### src/rtl/serial_adder_pkg.sv
// Shared types and constants for the bit-serial adder.
package serial_adder_pkg;

  localparam int unsigned DEFAULT_WIDTH = 8;

  typedef enum logic [1:0] {
    ST_IDLE = 2'd0,
    ST_RUN  = 2'd1,
    ST_DONE = 2'd2
  } state_t;

  // Bit-counter width: clog2(width), never narrower than one bit.
  function automatic int unsigned cnt_width(input int unsigned width);
    return (width > 1) ? $clog2(width) : 1;
  endfunction

endpackage

### src/rtl/serial_adder_if.sv
// Start/busy/done handshake and operand/result bus of the serial adder.
interface serial_adder_if #(
  parameter int unsigned WIDTH = serial_adder_pkg::DEFAULT_WIDTH
);
  logic             start;
  logic [WIDTH-1:0] a;
  logic [WIDTH-1:0] b;
  logic             cin;
  logic             busy;
  logic             done;
  logic [WIDTH-1:0] sum;
  logic             cout;
  logic             overflow;

  modport master (output start, a, b, cin, input busy, done, sum, cout, overflow);
  modport slave  (input start, a, b, cin, output busy, done, sum, cout, overflow);
endinterface

### src/rtl/serial_adder_full_adder2.sv
// One-bit full adder cell composed of two half adders.
module half_adder (
  input  logic a,
  input  logic b,
  output logic sum,
  output logic carry
);
  assign sum   = a ^ b;
  assign carry = a & b;
endmodule

module full_adder2 (
  input  logic a,
  input  logic b,
  input  logic cin,
  output logic sum,
  output logic cout
);
  logic s0, c0, c1;

  half_adder u_ha0 (.a(a),  .b(b),   .sum(s0),  .carry(c0));
  half_adder u_ha1 (.a(s0), .b(cin), .sum(sum), .carry(c1));

  assign cout = c0 | c1;
endmodule

### src/rtl/serial_adder.sv
// Bit-serial adder: WIDTH-bit add, one bit per clock LSB first, start/busy/done handshake.
module serial_adder
  import serial_adder_pkg::*;
#(
  parameter int unsigned WIDTH = DEFAULT_WIDTH
) (
  input logic           clk,
  input logic           reset,
  serial_adder_if.slave bus
);
  localparam int unsigned     CW   = cnt_width(WIDTH);
  localparam logic [CW-1:0]   LAST = CW'(WIDTH - 1);

  state_t           state, state_nx;
  logic [WIDTH-1:0] a_sr, b_sr, res_sr, res_nx;
  logic             carry;
  logic [CW-1:0]    cnt;
  logic             fa_sum, fa_cout;
  logic             accept, last_bit;

  full_adder2 u_fa (
    .a   (a_sr[0]),
    .b   (b_sr[0]),
    .cin (carry),
    .sum (fa_sum),
    .cout(fa_cout)
  );

  assign last_bit = (cnt == LAST);
  // Concatenate-then-shift keeps the WIDTH=1 case free of reversed slices.
  assign res_nx   = WIDTH'({fa_sum, res_sr} >> 1);

  always_comb begin
    state_nx = state;
    accept   = 1'b0;
    case (state)
      ST_IDLE: if (bus.start) begin
        accept   = 1'b1;
        state_nx = ST_RUN;
      end
      ST_RUN:  if (last_bit) state_nx = ST_DONE;
      ST_DONE: begin
        if (bus.start) begin
          accept   = 1'b1;
          state_nx = ST_RUN;
        end else begin
          state_nx = ST_IDLE;
        end
      end
      default: state_nx = ST_IDLE;
    endcase
  end

  always_ff @(posedge clk) begin
    if (reset) begin
      state        <= ST_IDLE;
      a_sr         <= '0;
      b_sr         <= '0;
      res_sr       <= '0;
      carry        <= 1'b0;
      cnt          <= '0;
      bus.sum      <= '0;
      bus.cout     <= 1'b0;
      bus.overflow <= 1'b0;
    end else begin
      state <= state_nx;
      if (accept) begin
        a_sr   <= bus.a;
        b_sr   <= bus.b;
        carry  <= bus.cin;
        cnt    <= '0;
        res_sr <= '0;
      end else if (state == ST_RUN) begin
        a_sr   <= a_sr >> 1;
        b_sr   <= b_sr >> 1;
        res_sr <= res_nx;
        carry  <= fa_cout;
        cnt    <= cnt + 1'b1;
        if (last_bit) begin
          // carry still holds the carry into the MSB on this edge
          bus.sum      <= res_nx;
          bus.cout     <= fa_cout;
          bus.overflow <= carry ^ fa_cout;
        end
      end
    end
  end

  assign bus.busy = (state == ST_RUN);
  assign bus.done = (state == ST_DONE);

endmodule
### src/flat_wrapper.sv
// flat-port wrapper written by rule: the top's interface ports become plain ports
module serial_adder_flat import serial_adder_pkg::*;
#(
  parameter int unsigned WIDTH = DEFAULT_WIDTH
)
  (clk, reset, bus_start, bus_a, bus_b, bus_cin, bus_busy, bus_done, bus_sum, bus_cout, bus_overflow);
  serial_adder_if #(.WIDTH(WIDTH)) bus_i ();
  input logic clk;
  input logic reset;
  input wire logic [$bits(bus_i.start)-1:0] bus_start;
  input wire logic [$bits(bus_i.a)-1:0] bus_a;
  input wire logic [$bits(bus_i.b)-1:0] bus_b;
  input wire logic [$bits(bus_i.cin)-1:0] bus_cin;
  output wire logic [$bits(bus_i.busy)-1:0] bus_busy;
  output wire logic [$bits(bus_i.done)-1:0] bus_done;
  output wire logic [$bits(bus_i.sum)-1:0] bus_sum;
  output wire logic [$bits(bus_i.cout)-1:0] bus_cout;
  output wire logic [$bits(bus_i.overflow)-1:0] bus_overflow;
  assign bus_i.start = bus_start;
  assign bus_i.a = bus_a;
  assign bus_i.b = bus_b;
  assign bus_i.cin = bus_cin;
  assign bus_busy = bus_i.busy;
  assign bus_done = bus_i.done;
  assign bus_sum = bus_i.sum;
  assign bus_cout = bus_i.cout;
  assign bus_overflow = bus_i.overflow;
  serial_adder #(.WIDTH(WIDTH)) u_core (.clk(clk), .reset(reset), .bus(bus_i));
endmodule
### config.mk
export PLATFORM = asap7
export DESIGN_NAME = serial_adder_flat
export DESIGN_NICKNAME = d
export VERILOG_FILES = /design/src/rtl/serial_adder_pkg.sv /design/src/rtl/serial_adder_if.sv /design/src/rtl/serial_adder_full_adder2.sv /design/src/rtl/serial_adder.sv /design/src/flat_wrapper.sv
export SDC_FILE = /design/constraint.sdc
export NUM_CORES = 1
export LEC_CHECK = 0
export BUFFER_PORTS_ARGS = -buffer_cell BUFx4_ASAP7_75t_R
export CAP_MARGIN = 20
export CORE_MARGIN = 1
export CORE_UTILIZATION = 61
export CORNER = BC
export CTS_BUF_LIST = BUFx16f_ASAP7_75t_R
export DETAILED_ROUTE_END_ITERATION = 10
export GPL_TIMING_DRIVEN = 0
export PLACE_DENSITY = 0.89
export SYNTH_ARGS = -nofsm -noshare
export SYNTH_HDL_FRONTEND = slang
export SYNTH_SLANG_ARGS = --single-unit
### constraint.sdc
# times in ps, capacitances in fF
create_clock -name clk -period 300 [get_ports clk]
set_input_delay 75 -clock clk [delete_from_list [all_inputs] [get_ports clk]]
set_output_delay 75 -clock clk [all_outputs]
set_load 5 [all_outputs]
==> flow_metrics.tcl, run 1 <==
set metrics [dict create \
    viasPerCell 6.71 \
    yosysTopAreaCellShare 0.417 \
    wirelength_um 483 \
    dp_slack_ps 80.5 \
    tightest_slew_ps 70.4 \
    ir_drop_uv 5970 \
    drt_pass1_iterations 4 \
    p_int_uw 404 \
    tns_ps 0 \
    crit_arrival_ps 181 \
    cts.repair.resized 0 \
    finClkSkew_ps 2.37 \
    worstHoldPathType "reg2reg" \
    path_max_fanout 9 \
    die_h_um 8.69 \
    p_comb_frac 0.137 \
    groute.usage.overall 0.0838 \
    timing.final.crit_share 0.852 \
    timing.fmax_mhz 3910 \
    ctsHoldBuffers 0 \
    switchingPower_uw 126 \
    ys_top_cells_by_area "DFFHQNx1, AOI211x1, AO32x1" \
    grt_pass1_vias 1775 \
    yosys.area.top_type "DFFHQNx1" \
    n_antenna_cell 0 \
    gp_congestion 0.490 \
    worst_slack_ps 44.5 \
    core_sq_um 43.0 \
    clockPowerShare 0.449 \
    clockRootBuffer "BUFx16f" \
    clk_pin_slew_worst_paths_ps 10 \
    grt_pass1_wl_um 812 \
    grt_overflow 0 \
    yosysSeqAreaShare 0.417 \
    layout-drive-gt1-share 0.333 \
    switching_share 0.238 \
    power_density_mw_per_mm2 15800 \
    area_growth_pct 23.3 \
    cts_tree "done" \
    rows 24 \
    hold_violations 0 \
    pin_count 32 \
    grt_max_degree 13 \
    vias 1912 \
    ys_types 25 \
    worstHoldEndpoint "u_core.bus.cout" \
    syn-cell-area_sq_um 27.3 \
    start_kind "flip-flop" \
    post_drt_wl_per_cell_um 1.69 \
    hp-start "u_core.bus.cout" \
    cts_setup_buffers 0 \
    yosysWarnings 1 \
    hpwlAfterDp_um 334 \
    hold_path_depth 1 \
    rrSetupSlack_ps 145 \
    r2r-start "u_core.state[1]" \
    end_kind "primary output" \
    syn-mean-instance-area_sq_um 0.138 \
    final_cell_mix "DFFHQNx1, INVx1, BUFx4" \
    status "completed" \
    final_common_cell "DFFHQNx1" \
    required_ps 225 \
    fin_crit_ps 256 \
    reg2regPathDepth 5 \
    drv_slew 0 \
    drt_iter0_drc 49 \
    critical_path_class "reg2out" \
    start_util 0.634 \
    p_seq_frac 0.414 \
    final_util 0.782 \
    die_w_um 8.69 \
    slew_headroom 0.780 \
    cap_violations 0 \
    synth_cells 198 \
    ant_nets 0 \
    htreeDepth 2 \
    synth_nets 219 \
    ys_ff_latch 39 \
    rsz0062_at_grt "false" \
    cts_buffer_depth 2 \
    die_area_sq_um 75.5 \
    rr_endpoint "u_core.bus.sum[5]" \
    setup_viol 0 \
    drc 0 \
    portBuffers 31 \
    p_total_uw 530 \
    fin_nets 257 \
    clock_latency_ps 32 \
    leakage_nw 19.7 \
    numCtsBuffers 5 \
    cts_sinks 39 \
]
[cell usage after synthesis]
| cell type | number |
|---|---|
| AND2x2 | 9 |
| AND3x1 | 12 |
| AND4x1 | 10 |
| AO21x1 | 7 |
| AO31x2 | 1 |
| AO32x1 | 15 |
| AOI211x1 | 25 |
| AOI21x1 | 1 |
| BUFx2 | 17 |
| BUFx6f | 2 |
| DFFHQNx1 | 39 |
| FAx1 | 1 |
| INVx1 | 32 |
| INVx2 | 1 |
| INVx4 | 1 |
| NAND2x1 | 2 |
| NOR2x1 | 2 |
| NOR3x1 | 1 |
| OA211x2 | 3 |
| OA21x2 | 4 |
| OA31x2 | 1 |
| OAI21x1 | 2 |
| OR3x1 | 8 |
| OR5x1 | 1 |
| XNOR2x2 | 1 |
[worst max-delay path: stages (launching register included)]
cell	delay [ps]
DFFHQNx1	48
INVx1	22
NAND2x1	42
INVx2	12
BUFx4	25
[metrics by stage]
stage | instances | hold slack, ps | cell area (sq um)
floorplan | 198 | 38.3 | 27.3
global placement | 277 | 39.7 | 31.9
detailed placement | 277 | 39.6 | 31.9
CTS | 285 | 40.5 | 33.7
global route | 285 | 41.0 | 33.7
finish | 285 | 40.4 | 33.7
[kinds of logic after synthesis]
family,Yosys count,share of synthesized area
flops,39,0.417
buf+inv,53,0.113
xor+xnor,1,0.00588
compound gates,59,0.304
fa+ha+maj,1,0.00748
simple gates,45,0.153
[layout make-up]
cell class | instances | area (sq um)
Multi-Input combinational cell | 106 | 12.8
Sequential cell | 39 | 11.4
Fill cell | 201 | 9.39
Timing Repair Buffer | 31 | 3.16
Clock buffer | 5 | 1.60
Inverter | 34 | 1.55
Buffer | 19 | 1.53
Tap cell | 48 | 1.40
Clock inverter | 3 | 0.190
[sequential cells by signal, indices dropped and copies added, names as in the netlist]
name	cells
u_core.a_sr	8
u_core.bus.cout	1
u_core.carry	1
u_core.bus.sum	8
u_core.b_sr	8
u_core.res_sr	7
u_core.cnt	3
u_core.bus.overflow	1
u_core.state	2
[power by group through the flow]
stage	logic, mW	clock network (mW)	registers (mW)
after floorplan	0.0565	0	0.223
after global placement	0.0711	0	0.224
after detailed placement	0.0719	0	0.224
after CTS	0.0724	0.240	0.220
after global routing	0.0753	0.245	0.220
final	0.0725	0.238	0.220
[layer usage]
| metal | vias to the layer above | routed length, um | GRT usage |
|---|---|---|---|
| M1 | 777 | - | - |
| M2 | 1012 | 184 | 0.181 |
| M3 | 96 | 231 | 0.161 |
| M4 | 27 | 45 | 0.0340 |
| M5 | 0 | 23 | 0.0339 |
| M6 | 0 | 0 | 0 |
| M7 | - | 0 | 0 |
[how the worst max path moves through the flow]
stage,start,endpoint,slack (ps),depth (start not counted)
floorplan,u_core.state[0],bus_done,105,3
global placement,u_core.state[0],bus_busy,80,4
detailed placement,u_core.state[0],bus_busy,80,4
CTS,u_core.state[0],bus_busy,45,4
global route,u_core.state[0],bus_busy,36,4
finish,u_core.state[0],bus_busy,44,4
(Power assumes the default switching activity.)
==> run 2, diff against run 1 <==
--- a/config.mk
+++ b/config.mk
@@ -7,6 +7,7 @@
 export LEC_CHECK = 0
 export BUFFER_PORTS_ARGS = -buffer_cell BUFx4_ASAP7_75t_R
 export CAP_MARGIN = 20
+export CORE_ASPECT_RATIO = 0.9
 export CORE_MARGIN = 1
 export CORE_UTILIZATION = 61
 export CORNER = BC
==> flow_metrics.tcl, run 2 (synthesis gave the netlist of run 1 again) <==
set metrics [dict create \
    status "completed" \
    numCtsBuffers 5 \
    gp_congestion 0.477 \
    drc 0 \
    cts_tree "done" \
    layout-drive-gt1-share 0.333 \
    final_cell_mix "DFFHQNx1, INVx1, BUFx4" \
    grt_pass1_wl_um 826 \
    tns_ps 0 \
    path_max_fanout 10 \
    wl_m3_um 238 \
    setup_viol 0 \
    drv_slew 0 \
    viasPerCell 6.62 \
    worstHoldPathType "reg2reg" \
    clock_latency_ps 32 \
    cts.repair.resized 0 \
    drt_pass1_iterations 4 \
    cts_buffer_depth 2 \
    critPathCapture "bus_done" \
    hold_violations 0 \
    worst_slack_ps 46.1 \
    pin_count 32 \
    wl_m2_um 176 \
    route.m4.wl_um 50 \
    rsz0062_at_grt "false" \
    ctsHoldBuffers 0 \
    ir_drop_uv 6330 \
    groute.usage.overall 0.0876 \
    grt_pass1_vias 1908 \
    area_growth_pct 23.1 \
    fin_nets 257 \
    reg_top3 "u_core.a_sr (8), u_core.b_sr (8), u_core.bus.sum (8)" \
    grt_overflow 0 \
    die_h_um 8.35 \
    critical_path_class "reg2out" \
    die_w_um 9.05 \
    post_drt_wl_per_cell_um 1.71 \
    clk_pin_slew_worst_paths_ps 9 \
    rows 23 \
    ant_nets 0 \
    end_kind "primary output" \
    r2r-start "u_core.state[0]" \
    final_common_cell "DFFHQNx1" \
    hpwlAfterDp_um 348 \
    power_density_mw_per_mm2 15800 \
    n_antenna_cell 0 \
    top_layer_used "M5" \
    finClkSkew_ps 2.21 \
    slew_headroom 0.782 \
    drt_iter0_drc 20 \
    fin_crit_ps 254 \
    htreeDepth 2 \
    cap_violations 0 \
    timing.final.crit_share 0.846 \
    clockRootBuffer "BUFx16f" \
    wirelength_um 485 \
    crit_arrival_ps 179 \
    reg2regPathDepth 4 \
    grt_max_degree 13 \
    cts_sinks 39 \
    tightest_slew_ps 69.9 \
    setup.worst_path.start "u_core.state[0]" \
    start_util 0.626 \
    rrSetupSlack_ps 144 \
    core_sq_um 43.6 \
    timing.fmax_mhz 3940 \
    start_kind "flip-flop" \
    leakage_nw 19.7 \
    portBuffers 31 \
    die_area_sq_um 75.5 \
    vias 1873 \
    dp_slack_ps 81.6 \
    rr_endpoint "u_core.carry" \
    cts_setup_buffers 0 \
    required_ps 225 \
]
-- run 2: how the worst min path moves through the flow --
| stage | to | cells past startpoint | startpoint | slack (ps) |
|---|---|---|---|---|
| after floorplan | u_core.a_sr[1] | 1 | u_core.a_sr[1] | 38 |
| after global placement | u_core.a_sr[4] | 1 | u_core.a_sr[4] | 40 |
| after detailed placement | u_core.a_sr[3] | 1 | u_core.a_sr[3] | 39 |
| after CTS | u_core.a_sr[3] | 1 | u_core.a_sr[3] | 40 |
| after global routing | u_core.a_sr[3] | 1 | u_core.a_sr[3] | 41 |
| final | u_core.a_sr[3] | 1 | u_core.a_sr[3] | 40 |
-- run 2: final cells by class --
| class | instances | area, sq um |
|---|---|---|
| sequential | 39 | 11.4 |
| buffer | 19 | 1.53 |
| inverter | 34 | 1.55 |
| clock buffer | 5 | 1.60 |
| multi-input combinational | 106 | 12.8 |
| timing repair buffer | 31 | 3.16 |
| fill | 192 | 10.0 |
| clock inverter | 3 | 0.190 |
| tap | 46 | 1.34 |
-- run 2: critical path, stage by stage, from the launching register on --
cell,delay [ps]
DFFHQNx1,46
BUFx2,29
BUFx2,29
AND2x2,21
BUFx4,21
-- run 2: per-stage QoR --
stage	power (mW)	hold slack (ps)	cell area, sq um	util	cells
after floorplan	0.280	38.3	27.3	-	198
after global placement	0.295	39.6	31.8	0.729	275
after detailed placement	0.296	39.3	31.8	0.729	275
after CTS	0.533	40.1	33.6	0.771	283
after global routing	0.542	41.4	33.6	0.771	283
final	0.532	39.7	33.6	0.771	283
-- run 2: where the power goes --
part / switching (mW) / total [mW] / internal (mW) / leakage (nW)
sequential: 0.00659 / 0.220 / 0.213 / 6.36
combinational: 0.0364 / 0.0723 / 0.0359 / 11.6
clock: 0.0852 / 0.241 / 0.155 / 1.74
total: 0.128 / 0.532 / 0.404 / 19.7
-- run 2: metal layers --
metal | track usage | vias up
M7 | 0 | -
M6 | 0 | 0
M5 | 0.0297 | 0
M4 | 0.0404 | 19
M3 | 0.176 | 97
M2 | 0.183 | 980
M1 | - | 777
==> run 3, diff against run 2 <==
--- a/config.mk
+++ b/config.mk
@@ -5,16 +5,17 @@
 export SDC_FILE = /design/constraint.sdc
 export NUM_CORES = 1
 export LEC_CHECK = 0
+export ABC_AREA = 1
 export BUFFER_PORTS_ARGS = -buffer_cell BUFx4_ASAP7_75t_R
 export CAP_MARGIN = 20
 export CORE_ASPECT_RATIO = 0.9
 export CORE_MARGIN = 1
-export CORE_UTILIZATION = 61
+export CORE_UTILIZATION = 52
 export CORNER = BC
 export CTS_BUF_LIST = BUFx16f_ASAP7_75t_R
 export DETAILED_ROUTE_END_ITERATION = 10
 export GPL_TIMING_DRIVEN = 0
-export PLACE_DENSITY = 0.89
+export PLACE_DENSITY = 0.8
 export SYNTH_ARGS = -nofsm -noshare
 export SYNTH_HDL_FRONTEND = slang
 export SYNTH_SLANG_ARGS = --single-unit
==> constraint.sdc (replaced) <==
# times in ps, capacitances in fF
create_clock -name clk -period 220 [get_ports clk]
set_input_delay 55 -clock clk [delete_from_list [all_inputs] [get_ports clk]]
set_output_delay 55 -clock clk [all_outputs]
set_load 5 [all_outputs]
==> flow_metrics.tcl, run 3 <==
set metrics [dict create \
    grt_overflow 0 \
    portBuffers 30 \
    final_cell_mix "DFFHQNx1, INVx1, BUFx4" \
    rsz0062_at_grt "false" \
    grt_pass1_wl_um 785 \
    stdcell_count 318 \
    ys_ff_latch 39 \
    layout-drive-gt1-share 0.237 \
    final_common_cell "DFFHQNx1" \
    viasPerCell 5.87 \
    fin_crit_ps 210 \
    required_ps 165 \
    rows 26 \
    yosysWarnings 1 \
    slew_headroom 0.733 \
    ir_drop_uv 6170 \
    pin_count 32 \
    syn-mean-instance-area_sq_um 0.136 \
    power_density_mw_per_mm2 19900 \
    cts_buffer_depth 2 \
    finClkSkew_ps 2.17 \
    synth_nets 249 \
    timing.final.crit_share 0.954 \
    vias 1867 \
    leakage_nw 21.8 \
    synth_cells 228 \
    die_w_um 10.1 \
    setup_viol 0 \
    hold_violations 0 \
    async_flop_share 0 \
    timing.fmax_mhz 4770 \
    ctsHoldBuffers 0 \
    end_kind "primary output" \
    ff_latch_area_sq_um 11.4 \
    clock_latency_ps 32 \
    drv_slew 0 \
    netlist_top_cells_count "DFFHQNx1, INVx1, NAND2x1, OAI21x1, AOI21x1" \
    yosysTopAreaCellShare 0.367 \
    setup.worst_path.start "u_core.state[0]" \
    htreeDepth 2 \
    groute.usage.overall 0.0659 \
    yosysMostFrequentCell "DFFHQNx1" \
    fin_nets 286 \
    hpwlAfterDp_um 357 \
    ys_types 23 \
    yosysSeqAreaShare 0.367 \
    start_util 0.545 \
    n_antenna_cell 0 \
    dp.cells 310 \
    cts_tree "done" \
    grt_pass1_vias 1819 \
    numCtsBuffers 5 \
    path_max_fanout 10 \
    multiInputGateArea_sq_um 16.1 \
    cap_violations 0 \
    gp_congestion 0.537 \
    post_drt_wl_per_cell_um 1.46 \
    die_area_sq_um 94.5 \
    area_growth_pct 20.5 \
    ant_nets 0 \
    core_sq_um 56.9 \
    drt_iter0_drc 32 \
    clk_pin_slew_worst_paths_ps 8 \
    die_h_um 9.32 \
    grt_max_degree 14 \
    tightest_slew_ps 85.5 \
    fill_cells 307 \
    clockRootBuffer "BUFx16f" \
    tns_ps 0 \
    crit_arrival_ps 155 \
    reg_top3 "u_core.a_sr (8), u_core.b_sr (8), u_core.bus.sum (8)" \
    ys_top_cells_by_area "DFFHQNx1, AOI211x1, OAI21x1" \
    drt_pass1_iterations 2 \
    yosys.area.top_type "DFFHQNx1" \
    worstHoldPathType "in2reg" \
    status "completed" \
    hp-start "reset" \
    wirelength_um 463 \
    ys.flop_type "DFFHQNx1" \
    cts_sinks 39 \
    syn-cell-area_sq_um 31.0 \
    cts.repair.resized 0 \
    drc 0 \
    start_kind "flip-flop" \
    r2r-start "u_core.state[1]" \
    critical_path_class "reg2out" \
]
run 3: changes by cell type after synthesis, sizes merged, moves of 10 or more:
cell	previous run	this run
AND4	10	0
NAND2	2	26
OAI21	2	24
AO32	15	0
AOI21	1	20
NOR2	2	19
run 3: what timing repair did:
action                                  in CTS  in global routing
endpoints found under the setup margin       1                  0
endpoints found under the hold margin        0                  0
setup buffers                                1                  0
run 3: final cells by class:
| cell class | instances | area share |
|---|---|---|
| Inverter | 42 | 0.0539 |
| Sequential cell | 39 | 0.305 |
| Buffer | 12 | 0.0363 |
| Clock inverter | 3 | 0.00430 |
| Multi-Input combinational cell | 134 | 0.433 |
| Tap cell | 52 | 0.0406 |
| Timing Repair Buffer | 31 | 0.0844 |
| Clock buffer | 5 | 0.0430 |
run 3: path summary, 6_finish.rpt:
path | to | cells past startpoint | slack (ps)
setup reg to reg | u_core.carry | 8 | 32
setup / recovery | bus_done | 4 | 10
hold reg to reg | u_core.res_sr[6] | 1 | 41
hold / removal | u_core.state[0] | 2 | 34
run 3: where the power goes:
part           switching [mW]  total (mW)  internal [mW]
registers              0.0112       0.301          0.290
logic                  0.0737       0.119         0.0457
clock network           0.111       0.321          0.210
run 3: worst max-delay path, cell delays in order, from the launching register on:
cell and delay, ps:
DFFHQNx1 51, BUFx6f 26, INVx3 14, NOR2x1 8
BUFx4 22
run 3: kinds of logic (layout without fill, tap and decap cells):
family,Yosys count,after routing,share of synthesized area
AOI/OAI and AO/OA,61,61,0.262
xor gates and xnor gates,1,1,0.00518
adders and majority gates,1,1,0.00659
buffers and inverters,55,93,0.112
DFF,39,39,0.367
and+or+nand+nor,71,71,0.248
run 3: metrics by stage:
stage,util,worst slack [ps],instance area [sq um],power [mW],hold WS [ps]
2_1_floorplan,-,54.2,31.0,0.404,39.1
3_3_place_gp,0.625,22.2,35.5,0.427,40.2
3_5_place_dp,0.625,23.2,35.5,0.427,40.3
4_1_cts,0.656,10.3,37.3,0.746,34.4
5_1_grt,0.656,4.62,37.3,0.758,34.5
6_report,0.656,10.2,37.3,0.742,34.1
run 3: routing by layer:
layer | GRT usage | wire, um | vias up | part of all wire
M7 | 0 | 0 | - | 0
M6 | 0 | 0 | 0 | 0
M5 | 0.0387 | 33 | 0 | 0.071
M4 | 0.0224 | 26 | 31 | 0.056
M3 | 0.116 | 212 | 62 | 0.46
M2 | 0.149 | 191 | 972 | 0.41
M1 | - | - | 802 | -
